`src/rtl/univ_shift_reg_param_if.sv`:
```
// Bundle of data/control signals for univ_shift_reg_param.
// The optional shift-amount input exists only when SHREG_SHAMT_EN is defined.
interface univ_shift_reg_param_if #(
    parameter int WIDTH = 8
);
    localparam int CW = $clog2(WIDTH + 1);
    localparam int SW = $clog2(WIDTH);

    logic [2:0]       mode;
    logic             MSBin;
    logic             LSBin;
    logic [WIDTH-1:0] Datain;
`ifdef SHREG_SHAMT_EN
    logic [SW-1:0]    shamt;
`endif
    logic [WIDTH-1:0] Dataout;
    logic             MSBout;
    logic             LSBout;
    logic             sout;
    logic             sout_valid;
    logic             busy;
    logic             done;
    logic [CW-1:0]    bitcnt;

    modport master (
`ifdef SHREG_SHAMT_EN
        output shamt,
`endif
        output mode, MSBin, LSBin, Datain,
        input  Dataout, MSBout, LSBout, sout, sout_valid, busy, done, bitcnt
    );

    modport slave (
`ifdef SHREG_SHAMT_EN
        input  shamt,
`endif
        input  mode, MSBin, LSBin, Datain,
        output Dataout, MSBout, LSBout, sout, sout_valid, busy, done, bitcnt
    );
endinterface

```
`src/rtl/univ_shift_reg_param.sv`:
```
// Universal shift register with a self-timed bit-serial burst; state changes on the falling clk edge.
// Define SHREG_SHAMT_EN to shift/rotate by a variable amount (bus.shamt) instead of 1.
module univ_shift_reg_param #(
    parameter int WIDTH     = 8,
    parameter bit MSB_FIRST = 1'b0
) (
    input  logic                   clk,
    input  logic                   rst,
    univ_shift_reg_param_if.slave  bus
);
    localparam int CW = $clog2(WIDTH + 1);
    localparam int SW = $clog2(WIDTH);
    localparam logic [CW-1:0]    LAST_BIT = CW'(WIDTH - 1);
    localparam logic [WIDTH-1:0] ONES     = '1;

    typedef enum logic [1:0] {
        S_IDLE  = 2'd0,
        S_SHIFT = 2'd1,
        S_DONE  = 2'd2
    } state_t;

    state_t           r_state;
    state_t           w_state_next;
    logic [WIDTH-1:0] r_data;
    logic [WIDTH-1:0] w_data_next;
    logic [CW-1:0]    r_bitcnt;
    logic [CW-1:0]    w_bitcnt_next;
    logic             r_valid;
    logic             w_valid_next;
    logic             r_done;
    logic             w_done_next;

    logic [SW-1:0]    w_amt;
    logic [WIDTH-1:0] w_hi_mask;
    logic [WIDTH-1:0] w_lo_mask;
    logic [WIDTH-1:0] w_shr;
    logic [WIDTH-1:0] w_shl;
    logic [WIDTH-1:0] w_ror;
    logic [WIDTH-1:0] w_rol;
    logic [WIDTH-1:0] w_asr;
    logic [WIDTH-1:0] w_burst;

`ifdef SHREG_SHAMT_EN
    assign w_amt = bus.shamt;
`else
    assign w_amt = SW'(1);
`endif

    // Masks select the vacated bit positions so fills replicate to any amount (zero amount = hold).
    assign w_hi_mask = ~(ONES >> w_amt);
    assign w_lo_mask = ~(ONES << w_amt);

    assign w_shr = (r_data >> w_amt) | ({WIDTH{bus.MSBin}} & w_hi_mask);
    assign w_shl = (r_data << w_amt) | ({WIDTH{bus.LSBin}} & w_lo_mask);
    assign w_asr = (r_data >> w_amt) | ({WIDTH{r_data[WIDTH-1]}} & w_hi_mask);
    assign w_ror = (r_data >> w_amt) | (r_data << (WIDTH - int'(w_amt)));
    assign w_rol = (r_data << w_amt) | (r_data >> (WIDTH - int'(w_amt)));

    generate
        if (MSB_FIRST) begin : g_burst_left
            assign w_burst  = {r_data[WIDTH-2:0], 1'b0};
            assign bus.sout = r_data[WIDTH-1];
        end else begin : g_burst_right
            assign w_burst  = {1'b0, r_data[WIDTH-1:1]};
            assign bus.sout = r_data[0];
        end
    endgenerate

    always_ff @(negedge clk) begin
        if (!rst) begin
            r_state  <= S_IDLE;
            r_data   <= '0;
            r_bitcnt <= '0;
            r_valid  <= 1'b0;
            r_done   <= 1'b0;
        end else begin
            r_state  <= w_state_next;
            r_data   <= w_data_next;
            r_bitcnt <= w_bitcnt_next;
            r_valid  <= w_valid_next;
            r_done   <= w_done_next;
        end
    end

    always_comb begin
        w_state_next  = r_state;
        w_data_next   = r_data;
        w_bitcnt_next = r_bitcnt;
        w_valid_next  = r_valid;
        w_done_next   = 1'b0;
        case (r_state)
            S_IDLE: begin
                case (bus.mode)
                    3'd1: w_data_next = w_shr;
                    3'd2: w_data_next = w_shl;
                    3'd3: w_data_next = bus.Datain;
                    3'd4: w_data_next = w_ror;
                    3'd5: w_data_next = w_rol;
                    3'd6: w_data_next = w_asr;
                    3'd7: begin
                        w_data_next   = bus.Datain;
                        w_bitcnt_next = '0;
                        w_valid_next  = 1'b1;
                        w_state_next  = S_SHIFT;
                    end
                    default: ;
                endcase
            end
            S_SHIFT: begin
                w_bitcnt_next = r_bitcnt + CW'(1);
                // The last bit stays on sout until this edge; the word is not shifted again.
                if (r_bitcnt == LAST_BIT) begin
                    w_state_next = S_DONE;
                    w_valid_next = 1'b0;
                    w_done_next  = 1'b1;
                end else begin
                    w_data_next = w_burst;
                end
            end
            S_DONE: begin
                w_bitcnt_next = '0;
                w_state_next  = S_IDLE;
            end
            default: w_state_next = S_IDLE;
        endcase
    end

    assign bus.Dataout    = r_data;
    assign bus.MSBout     = r_data[WIDTH-1];
    assign bus.LSBout     = r_data[0];
    assign bus.sout_valid = r_valid;
    assign bus.busy       = (r_state != S_IDLE);
    assign bus.done       = r_done;
    assign bus.bitcnt     = r_bitcnt;
endmodule

```
`src/flat_wrapper.sv`:
```
// flat-port wrapper written by rule: the top's interface ports become plain ports
module univ_shift_reg_param_flat 
#(
    parameter int WIDTH     = 8,
    parameter bit MSB_FIRST = 1'b0
)
  (clk, rst, bus_mode, bus_MSBin, bus_LSBin, bus_Datain, bus_Dataout, bus_MSBout, bus_LSBout, bus_sout, bus_sout_valid, bus_busy, bus_done, bus_bitcnt);
  univ_shift_reg_param_if #(.WIDTH(WIDTH)) bus_i ();
  input  logic clk;
  input  logic rst;
  input wire logic [$bits(bus_i.mode)-1:0] bus_mode;
  input wire logic [$bits(bus_i.MSBin)-1:0] bus_MSBin;
  input wire logic [$bits(bus_i.LSBin)-1:0] bus_LSBin;
  input wire logic [$bits(bus_i.Datain)-1:0] bus_Datain;
  output wire logic [$bits(bus_i.Dataout)-1:0] bus_Dataout;
  output wire logic [$bits(bus_i.MSBout)-1:0] bus_MSBout;
  output wire logic [$bits(bus_i.LSBout)-1:0] bus_LSBout;
  output wire logic [$bits(bus_i.sout)-1:0] bus_sout;
  output wire logic [$bits(bus_i.sout_valid)-1:0] bus_sout_valid;
  output wire logic [$bits(bus_i.busy)-1:0] bus_busy;
  output wire logic [$bits(bus_i.done)-1:0] bus_done;
  output wire logic [$bits(bus_i.bitcnt)-1:0] bus_bitcnt;
  assign bus_i.mode = bus_mode;
  assign bus_i.MSBin = bus_MSBin;
  assign bus_i.LSBin = bus_LSBin;
  assign bus_i.Datain = bus_Datain;
  assign bus_Dataout = bus_i.Dataout;
  assign bus_MSBout = bus_i.MSBout;
  assign bus_LSBout = bus_i.LSBout;
  assign bus_sout = bus_i.sout;
  assign bus_sout_valid = bus_i.sout_valid;
  assign bus_busy = bus_i.busy;
  assign bus_done = bus_i.done;
  assign bus_bitcnt = bus_i.bitcnt;
  univ_shift_reg_param #(.WIDTH(WIDTH), .MSB_FIRST(MSB_FIRST)) u_core (.clk(clk), .rst(rst), .bus(bus_i));
endmodule
```
`config.mk`:
```
export PLATFORM = ihp-sg13g2
export DESIGN_NAME = univ_shift_reg_param_flat
export DESIGN_NICKNAME = d
export VERILOG_FILES = /design/src/rtl/univ_shift_reg_param_if.sv /design/src/rtl/univ_shift_reg_param.sv /design/src/flat_wrapper.sv
export SDC_FILE = /design/constraint.sdc
export NUM_CORES = 1
export LEC_CHECK = 0
export BUFFER_PORTS_ARGS = -buffer_cell sg13g2_buf_2
export CORE_AREA = 20 20 83 86
export DETAILED_ROUTE_END_ITERATION = 7
export DIE_AREA = 0 0 103 106
export GPL_TIMING_DRIVEN = 0
export PLACE_DENSITY = 0.74
export SLEW_MARGIN = 20
export SYNTH_ARGS = -nofsm -noshare
export SYNTH_HDL_FRONTEND = slang
export SYNTH_SLANG_ARGS = --single-unit
```
`constraint.sdc`:
```
create_clock -name clk -period 1.1 [get_ports clk]
set_input_delay 0.22 -clock clk [delete_from_list [all_inputs] [get_ports clk]]
set_output_delay 0.22 -clock clk [all_outputs]
set_load 0.01 [all_outputs]
```
[Yosys cells after proc, flatten, opt, wreduce, memory -nomap -nowiden]
Cells that the tools add are included.
Cells by class
  $add $sub $neg: 1
  eq/ne operators: 14
  muxes and demuxes: 12
  bitwise operators: 5
  reduce and logical (&&, ||, !) cells: 10
Operators by type and width (count)
  $pmux W8 S6: 1
  $or A7 B8 Y8: 3
  $or A8 B1 Y8: 2
  $pmux W8 S2: 1
  $eq A3 B3 Y1 const B: 4
  $pmux W4 S3: 1
  $mux W8: 1
  $ne A7 B7 Y1 const B: 1
  $eq A3 B2 Y1 const B: 2
  $reduce_and A2 Y1: 3
  $reduce_and A3 Y1: 2
  $add A4 B1 Y4 const B: 1
  $eq A4 B3 Y1 const B: 1
  $mux W2: 2
  $mux W4: 1
  $ne A2 B2 Y1 const B: 2
  $pmux W2 S2: 1
  $reduce_bool A2 Y1: 2
  $eq A3 B1 Y1 const B: 1
  $mux W1: 3
  $reduce_bool A3 Y1: 1
  $eq A2 B1 Y1 const B: 1
  $eq A2 B2 Y1 const B: 1
  $logic_not A2 Y1: 1
  other kinds (3): 3
Word-level totals
  register bits after elaboration: 16
  input port bits: 15
  output and inout bits: 18

[Logic depth before layout (Yosys ltp)]
Gate-level depths: netlist (run 1).
  depth in word-level cells: 4
  gate-level depth with buffers: 7

==> key figures, run 1 <==
Critical path
  • Crit end category: output pin
  • Cell mode on critical path: buf_8
  • Startpoint Class: register
  • Setup CP Type: reg2out
  • Worst Setup SP: u_core.r_state[0]$_SDFFE_NN0P_
  • Worst r2r src: u_core.r_state[0]$_SDFFE_NN0P_
  • Critical path cell sequence: buf_8 > nor2_2 > buf_1 > inv_2 > buf_8
  • Buffers and inverters on the worst path: 4
  • Crit path max fanout: 3
  • Critical Path Max Stage Delay: 0.20 ns
  • Worst EP arrival: 1.32 ns
  • CP max stage cell: dfrbpq_2
  • Delay-heaviest family, CP: buffers and inverters
  • Worst Path Required: 0.88 ns

Yosys
  • Main flop type after synthesis: dfrbpq_1
  • Syn Std Cell Area: 1865 µm²
  • Synth area leaders: dfrbpq_1, a21oi_1, a221oi_1
  • Distinct cells, synth: 30
  • Yosys top cell area share: 42.03%
  • Gate Count Post-Synth: 123
  • Synth Register Bits: 16
  • Synthesis Warnings: 1
  • Avg Cell Area, Syn: 15.16 µm²
  • Cell taking the most area after synthesis: dfrbpq_1
  • Sequential share of the synthesized area: 42.03%

Placement
  • Port Buf Inserts: 31
  • Pre-CTS setup slack: -0.7928 ns
  • Post-placement cell count: 175
  • Final estimated routing congestion in global placement: 0.5283
  • Hpwl dp: 3304 µm

Cells and area
  • Share of cells above drive strength 1: 37.25%
  • Non-Filler Instances: 247
  • FILL cells: 108
  • Total Nets Final: 264
  • Util after Layout: 89.62%
  • Most common cell after layout, fill and taps aside: buf_1
  • Final antenna diode count: 0
  • Area grow syn2layout: 81.32%
  • Most frequent cells in the layout: buf_1, buf_2, inv_1, buf_8, tiehi

Clocking
  • CTS Buf Count: 5
  • CTS Buffer Depth: 2
  • CTS tree: built
  • # hold bufs at CTS: 0
  • Skew-Pair Late Insertion Delay: 0.25 ns
  • Clk sinks: 16
  • Clock slew at reported path FFs: 0.03 ns
  • Clk root buf: buf_2
  • CTS HTree Levels: 2

Route
  • Pre-antenna DRT Iters: 4
  • DR vias/cell: 6.020
  • WL Metal2: 3519 µm
  • Metal3 wire len: 2238 µm
  • Wirelength, routed: 6734 µm
  • WL/cell: 27.26 µm
  • DRC violations left: 0
  • DRT iter0 DRCs: 185
  • Metal4 wire length: 943 µm
  • Antenna Nets Post-Route: 0
  • DR vias: 1,487

Hold path
  • HP Start: u_core.r_state[1]$_SDFFE_NN0P_
  • Worst min path class: reg2reg

STA
  • Max Slew Vio Count: 0
  • # setup viols final: 33
  • Clock skew: 0.04254 ns
  • Hold WS: 0.3619 ns
  • Endpoints failing hold: 0
  • Relative slew slack: 91.22%
  • Setup ws final: -0.4400 ns
  • Max-fanout violation count: 0
  • RSZ-0062 raised after global routing: yes
  • Worst-margin pin slew: 0.2201 ns

Outcome
  • Failing checks: setup timing
  • Status: finished with violations

Floorplanning
  • Top Ports: 33
  • Core box area: 3774 µm²
  • N_taps: 0
  • Initial Util: 49.42%
  • Cell Rows: 16
  • Die X: 103 µm
  • Die H: 106 µm
  • Die ar.: 10,920 µm²

Pwr
  • Pwr dens: 464.4 nW/µm²
  • Leakage: 65.49 nW
  • Power, Total: 1.571 mW
  • Worst VDD drop: 0.005167 V

Global routing
  • Largest net degree at the start of global routing: 9
  • GR Overflow Total: 0
  • Total Routing Usage GR: 7.899%
  • First-pass GRT wire length: 9151 µm
  • Antenna violations before repair: 0
  • Vias in the first global route: 1,299

Run
  • Max-cap violation count: 0
[tightest hold or removal path, delay by kind of cell, from the launching register on]
kind                   cells  cell delay [ns]
buffers and inverters      1             0.08
flip-flops                 1             0.20
AND/OR/NAND/NOR            1             0.04
[routing by layer]
metal | up-vias | part of all wire [%] | global-route usage, %
Metal2 | 666 | 52 | 23.91
Metal5 | - | 0.49 | 0
Metal3 | 137 | 33 | 9.250
Metal1 | 681 | - | -
Metal4 | 3 | 14 | 0.8736
[sequential cells by signal, indices dropped and copies added (netlist names)]
signal / cells
u_core.bus.Dataout: 8
u_core.bus.bitcnt: 4
u_core.r_state: 2
u_core.bus.done: 1
u_core.bus.sout_valid: 1
[per-stage QoR]
stage          instance area (µm²)  setup TNS (ns)
4_1_cts                       3242          -6.450
3_3_place_gp                  2317          -7.514
6_report                      3382          -7.543
2_1_floorplan                 2036          -4.388
5_1_grt                       3382          -8.807
3_5_place_dp                  2361          -8.888
[path summary, 6_finish.rpt]
| path | endpoint | slack, ns | cells past startpoint |
|---|---|---|---|
| min | u_core.r_state[1]$_SDFFE_NN0P_ | 0.36 | 2 |
| min reg2reg | u_core.r_state[1]$_SDFFE_NN0P_ | 0.36 | 2 |
| max | bus_busy | -0.44 | 5 |
| max reg2reg | u_core.bus.sout_valid$_SDFFE_NN0P_ | -0.29 | 15 |
[layout make-up]
class | count | area, µm² | area share, %
timing repair buffer | 90 | 1174 | 34.71
multi-input combinational | 92 | 959.8 | 28.38
sequential | 16 | 809.2 | 23.93
buffer | 8 | 166.9 | 4.936
tie | 16 | 116.1 | 3.433
clock inverter | 16 | 87.09 | 2.575
clock buffer | 5 | 45.36 | 1.341
inverter | 4 | 23.59 | 0.6974
[cells by family (layout without fill, tap and decap cells)]
| logic type | count (synthesis) | after routing | share of synthesized area [%] |
|---|---|---|---|
| XOR/XNOR | 2 | 2 | 1.557 |
| other | 1 | 16 | 0.3891 |
| AO/OA/AOI/OAI | 42 | 42 | 23.53 |
| multiplexers | 1 | 1 | 0.9729 |
| flip-flops | 16 | 16 | 42.03 |
| buffers and inverters | 14 | 123 | 8.269 |
| AND/OR/NAND/NOR | 47 | 47 | 23.25 |
[Yosys cell counts, types with 3 or more instances]
library cell	instances
a21oi_1	16
dfrbpq_1	16
o21ai_1	12
and2_1	11
nor2_1	9
a221oi_1	8
buf_1	6
a22oi_1	5
inv_1	5
nand2_1	5
nor2b_1	4
nand2b_1	3
[report_power, final]
part	internal, mW	switching, mW
Sequential	0.833	0.0167
Clock	0.136	0.245
Combinational	0.198	0.142
[timing repair]
| action | 4_1_cts | 5_1_grt |
|---|---|---|
| setup buffers | 43 | 14 |
| gates cloned | 0 | 0 |
| resized for setup | 54 | 20 |
| endpoints found under the setup margin | 31 | 32 |
| hold endpoints to repair | 0 | 0 |
| pin swaps | 26 | 15 |
Power figures use the tool's default switching activity.
==> run 2: changes to the inputs <==
--- a/config.mk
+++ b/config.mk
@@ -7,10 +7,11 @@
 export LEC_CHECK = 0
 export BUFFER_PORTS_ARGS = -buffer_cell sg13g2_buf_2
 export CORE_AREA = 20 20 83 86
+export CTS_BUF_LIST = sg13g2_buf_4
 export DETAILED_ROUTE_END_ITERATION = 7
 export DIE_AREA = 0 0 103 106
-export GPL_TIMING_DRIVEN = 0
 export PLACE_DENSITY = 0.74
+export SKIP_CTS_REPAIR_TIMING = 1
 export SLEW_MARGIN = 20
 export SYNTH_ARGS = -nofsm -noshare
 export SYNTH_HDL_FRONTEND = slang
==> run 2 against run 1 <==
Against the previous run:
- hold slack better by 0.016 ns
- critical endpoint is now u_core.bus.Dataout[0]$_SDFFE_NN0P_
- wire length is 29% lower
- worst setup slack better by 0.17 ns
- combinational power is 24% lower
- utilization is 12 points lower
- cell count is 7.7% lower
- die area stayed put
- the flow still finishes with violations (setup timing)
- total power is 2.5% lower
- via count is 16% lower
==> key figures, run 2 (same netlist as run 1, synthesis figures left out) <==
Outcome
  • Status: finished with violations
  • Failing checks: setup timing

Floorplanning
  • Top Ports: 33 (unchanged)
  • Die X: 103 µm (unchanged)
  • Cell Rows: 16 (unchanged)
  • Core box area: 3774 µm² (unchanged)
  • Initial Util: 49.42% (unchanged)
  • Die H: 106 µm (unchanged)
  • N_taps: 0 (unchanged)
  • Die ar.: 10,920 µm² (unchanged)

Critical path
  • Worst EP arrival: 0.90 ns (-0.42 ns)
  • Worst r2r src: u_core.r_state[0]$_SDFFE_NN0P_
  • Startpoint Class: input pin
  • Crit path max fanout: 7 (+4)
  • Delay-heaviest family, CP: buffers and inverters
  • CP max stage cell: buf_2
  • WP depth: 8 (+3)
  • Crit end category: register
  • Worst Setup SP: bus_mode[0]
  • Buffers and inverters on the worst path: 3 (-1)
  • Critical path cell sequence: buf_16 > nor2b_2 > nor2_2 > o21ai_1 > buf_2 > buf_1 > a22oi_1 > a21oi_1
  • Critical Path Max Stage Delay: 0.14 ns (-0.06 ns)
  • R2R cell count: 8 (-7)
  • Worst Path Required: 0.62 ns (-0.26 ns)
  • Setup CP Type: in2reg

Route
  • Pre-antenna DRT Iters: 4 (unchanged)
  • DR vias/cell: 5.461 (-9.3%)
  • DR vias: 1,245 (-16%)
  • WL/cell: 20.99 µm (-23%)
  • Antenna Nets Post-Route: 0 (unchanged)
  • DRT iter0 DRCs: 134 (-28%)
  • DRC violations left: 0 (unchanged)
  • Wirelength, routed: 4786 µm (-29%)

Placement
  • Post-placement cell count: 199 (+14%)
  • Port Buf Inserts: 32 (+3.2%)
  • Pre-CTS setup slack: -0.5360 ns (+0.2568 ns)
  • Final estimated routing congestion in global placement: 0.5304 (+0.40%)
  • Hpwl dp: 3382 µm (+2.4%)

Global routing
  • Grt Metal4 use: 0% (-0.87 points)
  • Metal2 Track Usage GR: 17.01% (-6.9 points)
  • Largest net degree at the start of global routing: 9 (unchanged)
  • GR Layer Usage Metal3: 7.933% (-1.3 points)
  • Total Routing Usage GR: 5.886% (-2.0 points)
  • First-pass GRT wire length: 7034 µm (-23%)
  • GR Overflow Total: 0 (unchanged)
  • GRT busiest layer: Metal2
  • Vias in the first global route: 1,160 (-11%)
  • Antenna violations before repair: 0 (unchanged)

Hold path
  • HP Start: u_core.bus.sout_valid$_SDFFE_NN0P_
  • Hold Crit Depth: 3 (+1)
  • Worst min path class: reg2reg

Cells and area
  • Share of cells above drive strength 1: 28.51% (-8.7 points)
  • Most frequent cells in the layout: buf_1, buf_2, inv_1, tiehi
  • Area grow syn2layout: 56.42%
  • Total Nets Final: 245 (-7.2%)
  • Final antenna diode count: 0 (unchanged)
  • Most common cell after layout, fill and taps aside: buf_1
  • Max reg flops: 8 (unchanged)
  • FILL cells: 183 (+69%)
  • Non-Filler Instances: 228 (-7.7%)

Clocking
  • Clk sinks: 16 (unchanged)
  • CTS Buffer Depth: 2 (unchanged)
  • CTS tree: built
  • CTS HTree Levels: 2 (unchanged)
  • Clock slew at reported path FFs: 0.03 ns (about the same)
  • Clk root buf: buf_4
  • Skew-Pair Late Insertion Delay: 0.19 ns (-0.06 ns)
  • CTS Buf Count: 5 (unchanged)

STA
  • Relative slew slack: 92.63% (+1.4 points)
  • Clock skew: 0.01290 ns (-0.02964 ns)
  • Setup ws final: -0.2740 ns (+0.1660 ns)
  • RSZ-0062 raised after global routing: yes
  • Endpoints failing hold: 0 (unchanged)
  • Max-fanout violation count: 0 (unchanged)
  • Max Slew Vio Count: 0 (unchanged)
  • # setup viols final: 32 (-3.0%)
  • Worst-margin pin slew: 0.1849 ns (-0.03521 ns)

Pwr
  • Leakage: 74.22 nW (+13%)
  • Worst VDD drop: 0.004886 V (-5.4%)
  • Power, Total: 1.532 mW (-2.5%)
  • Pwr dens: 524.9 nW/µm² (+13%)

Run
  • Max-cap violation count: 0 (unchanged)
run 2: stage by stage:
stage,util [%],cell area [µm²],hold slack [ns],TNS (ns)
finish,77.31,2918,0.3779,-5.626
global route,77.31,2918,0.3879,-6.687
CTS,69.33,2616,0.3075,-6.464
detailed placement,65.24,2462,0.3000,-6.782
global placement,65.24,2462,0.2951,-6.237
floorplan,-,2036,0.3091,-4.388
run 2: final cells by class:
type / instances / area, µm² / share of cell area [%]
clock buffers: 5 / 72.58 / 2.488
repair buffers: 79 / 863.7 / 29.60
multi-input cells: 92 / 959.8 / 32.90
inverters: 4 / 23.59 / 0.8085
clock inverters: 16 / 87.09 / 2.985
flip-flops and latches: 16 / 794.7 / 27.24
tie cells: 16 / 116.1 / 3.980
run 2: worst paths after layout:
check / end / slack (ns)
worst max register to register: u_core.bus.Dataout[0]$_SDFFE_NN0P_ / -0.04
worst min register to register: u_core.bus.sout_valid$_SDFFE_NN0P_ / 0.38
worst max-delay path: u_core.bus.Dataout[0]$_SDFFE_NN0P_ / -0.27
worst min-delay path: u_core.bus.sout_valid$_SDFFE_NN0P_ / 0.38
run 2: worst reg2reg max path, stage delays in order (launching register included):
cell	delay [ns]
dfrbpq_2	0.19
buf_1	0.15
buf_1	0.16
nand2b_1	0.10
o21ai_1	0.06
buf_2	0.14
buf_1	0.09
a22oi_1	0.06
a21oi_1	0.07
run 2: where the power goes:
part,switching [mW],internal (mW),total (mW)
combinational,0.119,0.139,0.259
sequential,0.0126,0.830,0.842
clock,0.218,0.212,0.431
total,0.350,1.18,1.53
run 2: layer usage:
| metal | vias up | wire length (µm) |
|---|---|---|
| Metal4 | 0 | 213 |
| Metal1 | 643 | - |
| Metal2 | 543 | 2797 |
| Metal5 | - | 0 |
| Metal3 | 59 | 1774 |
==> run 3: changes to the inputs <==
--- a/config.mk
+++ b/config.mk
@@ -10,7 +10,7 @@
 export CTS_BUF_LIST = sg13g2_buf_4
 export DETAILED_ROUTE_END_ITERATION = 7
 export DIE_AREA = 0 0 103 106
-export PLACE_DENSITY = 0.74
+export PLACE_DENSITY_LB_ADDON = 0.15
 export SKIP_CTS_REPAIR_TIMING = 1
 export SLEW_MARGIN = 20
 export SYNTH_ARGS = -nofsm -noshare
==> run 3 against run 2 <==
Against the previous run:
- the run still ends with setup timing unresolved
- utilization increased by 0.34 points
- critical path type unchanged
- global-route usage decreased by 0.087 points
- first-iteration DRC count decreased by 18%
==> key figures, run 3 (same netlist as run 1, synthesis figures left out) <==
Pwr
  • Worst VDD drop: 0.006419 V (+31%)
  • Pwr dens: 525.5 nW/µm² (+0.10%)
  • Leakage: 76.68 nW (+3.3%)

Floorplanning
  • Initial Util: 49.42% (unchanged)
  • Die ar.: 10,920 µm² (unchanged)
  • Top Ports: 33 (unchanged)
  • Core box area: 3774 µm² (unchanged)
  • Die H: 106 µm (unchanged)
  • Die X: 103 µm (unchanged)
  • Cell Rows: 16 (unchanged)
  • N_taps: 0 (unchanged)

Cells and area
  • Fin area: 2930 µm² (+0.44%)
  • FILL cells: 168 (-8.2%)
  • Total Nets Final: 248 (+1.2%)
  • Util after Layout: 77.64% (+0.34 points)
  • Share of cells above drive strength 1: 27.71% (-0.80 points)
  • Most common cell after layout, fill and taps aside: buf_1
  • Area grow syn2layout: 57.10%
  • Most frequent cells in the layout: buf_1, buf_2, inv_1, tiehi
  • Final antenna diode count: 0 (unchanged)
  • Max reg flops: 8 (unchanged)

Placement
  • Dpl cell area: 2471 µm² (+0.37%)
  • Port Buf Inserts: 32 (unchanged)
  • Final estimated routing congestion in global placement: 0.5369 (+1.2%)
  • Hpwl dp: 3441 µm (+1.7%)
  • Pre-CTS setup slack: -0.5672 ns (-0.03117 ns)

Clocking
  • CTS tree: built
  • Clk sinks: 16 (unchanged)
  • CTS Buf Count: 5 (unchanged)
  • Clk root buf: buf_4
  • Skew-Pair Late Insertion Delay: 0.19 ns (about the same)
  • Clock slew at reported path FFs: 0.03 ns (about the same)
  • CTS Buffer Depth: 2 (unchanged)
  • CTS HTree Levels: 2 (unchanged)

Critical path
  • Worst Setup SP: bus_mode[0]
  • CP max stage cell: a221oi_1
  • Buffers and inverters on the worst path: 1 (-2)
  • Crit path max fanout: 7 (unchanged)
  • Critical Path Max Stage Delay: 0.18 ns (+0.04 ns)
  • Crit end category: register
  • R2R cell count: 8 (unchanged)
  • Worst Path Required: 0.61 ns (about the same)
  • R2R Setup Slk: -0.09 ns (-0.05 ns)
  • Worst EP arrival: 0.90 ns (about the same)
  • Delay-heaviest family, CP: compound AO/OA/AOI/OAI gates
  • Setup CP Type: in2reg
  • Critical path cell sequence: buf_16 > nor2b_2 > a22oi_1 > nor2_2 > a221oi_1 > a21oi_1
  • R2r endpoint: u_core.bus.Dataout[5]$_SDFFE_NN0P_
  • Crit path to: u_core.bus.Dataout[6]$_SDFFE_NN0P_
  • Worst r2r src: u_core.r_state[0]$_SDFFE_NN0P_
  • WP depth: 6 (-2)
  • Startpoint Class: input pin

Route
  • WL/cell: 20.49 µm (-2.4%)
  • DRC violations left: 0 (unchanged)
  • DR vias/cell: 5.498 (+0.68%)
  • DR vias: 1,270 (+2.0%)
  • Wirelength, routed: 4734 µm (-1.1%)
  • Antenna Nets Post-Route: 0 (unchanged)
  • Pre-antenna DRT Iters: 4 (unchanged)
  • DRT iter0 DRCs: 110 (-18%)

STA
  • # setup viols final: 31 (-3.1%)
  • Clock skew: 0.009140 ns (-0.003761 ns)
  • Max Slew Vio Count: 0 (unchanged)
  • Max-fanout violation count: 0 (unchanged)
  • RSZ-0062 raised after global routing: yes
  • Worst-margin pin slew: 0.1734 ns (-0.01148 ns)
  • TNS Setup: -5.665 ns (-0.03913 ns)
  • Endpoints failing hold: 0 (unchanged)
  • Hold WS: 0.3031 ns (-0.07475 ns)
  • Setup ws final: -0.2882 ns (-0.01423 ns)
  • Relative slew slack: 93.08% (+0.46 points)

Global routing
  • Total Routing Usage GR: 5.799% (-0.087 points)
  • Vias in the first global route: 1,150 (-0.86%)
  • First-pass GRT wire length: 6919 µm (-1.6%)
  • Antenna violations before repair: 0 (unchanged)
  • Largest net degree at the start of global routing: 9 (unchanged)
  • GR Overflow Total: 0 (unchanged)

Hold path
  • Worst min path class: reg2reg

Outcome
  • Status: finished with violations
  • Failing checks: setup timing

Run
  • Max-cap violation count: 0 (unchanged)
[run 3: metrics by stage]
step / power (mW) / cells
floorplan: 1.027 / 138
finish: 1.540 / 231
global route: 1.626 / 231
global placement: 1.108 / 200
detailed placement: 1.115 / 200
CTS: 1.478 / 220
[run 3: metal layers]
metal | part of all wire (%) | vias up | global-route usage, % | wire length, µm
Metal2 | 58 | 559 | 17.43 | 2726
Metal3 | 36 | 60 | 7.340 | 1692
Metal4 | 6.7 | 0 | 0 | 315
Metal1 | - | 651 | - | -
Metal5 | 0 | - | 0 | 0
[run 3: cell type report]
cell class	count	area, µm²	share of cell area (%)
Multi-Input combinational cell	92	959.8	32.76
Timing Repair Buffer	82	876.4	29.91
Sequential cell	16	794.7	27.12
Tie cell	16	116.1	3.963
Clock inverter	16	87.09	2.972
Clock buffer	5	72.58	2.477
Inverter	4	23.59	0.8050
[run 3: worst min-delay path by stage]
stage / startpoint / to / slack [ns] / cells after the start
after floorplan: u_core.bus.sout_valid$_SDFFE_NN0P_ / u_core.bus.sout_valid$_SDFFE_NN0P_ / 0.31 / 2
after global routing: u_core.bus.sout_valid$_SDFFE_NN0P_ / u_core.bus.sout_valid$_SDFFE_NN0P_ / 0.33 / 2
after CTS: u_core.bus.sout_valid$_SDFFE_NN0P_ / u_core.bus.sout_valid$_SDFFE_NN0P_ / 0.31 / 2
after detailed placement: u_core.bus.sout_valid$_SDFFE_NN0P_ / u_core.bus.sout_valid$_SDFFE_NN0P_ / 0.30 / 2
final: u_core.bus.sout_valid$_SDFFE_NN0P_ / u_core.bus.sout_valid$_SDFFE_NN0P_ / 0.30 / 2
after global placement: u_core.bus.sout_valid$_SDFFE_NN0P_ / u_core.bus.sout_valid$_SDFFE_NN0P_ / 0.29 / 2
[run 3: worst reg2reg max path: cells and delay by family, from the launching register on]
| family | cells | stage delay (ns) |
|---|---|---|
| buf+inv | 4 | 0.55 |
| compound gates | 3 | 0.21 |
| flops | 1 | 0.19 |
| simple gates | 1 | 0.11 |
[run 3: where the power goes]
group	total, mW	switching (mW)	internal (mW)
registers	0.844	0.0144	0.830
clock network	0.433	0.221	0.212
logic	0.263	0.120	0.143
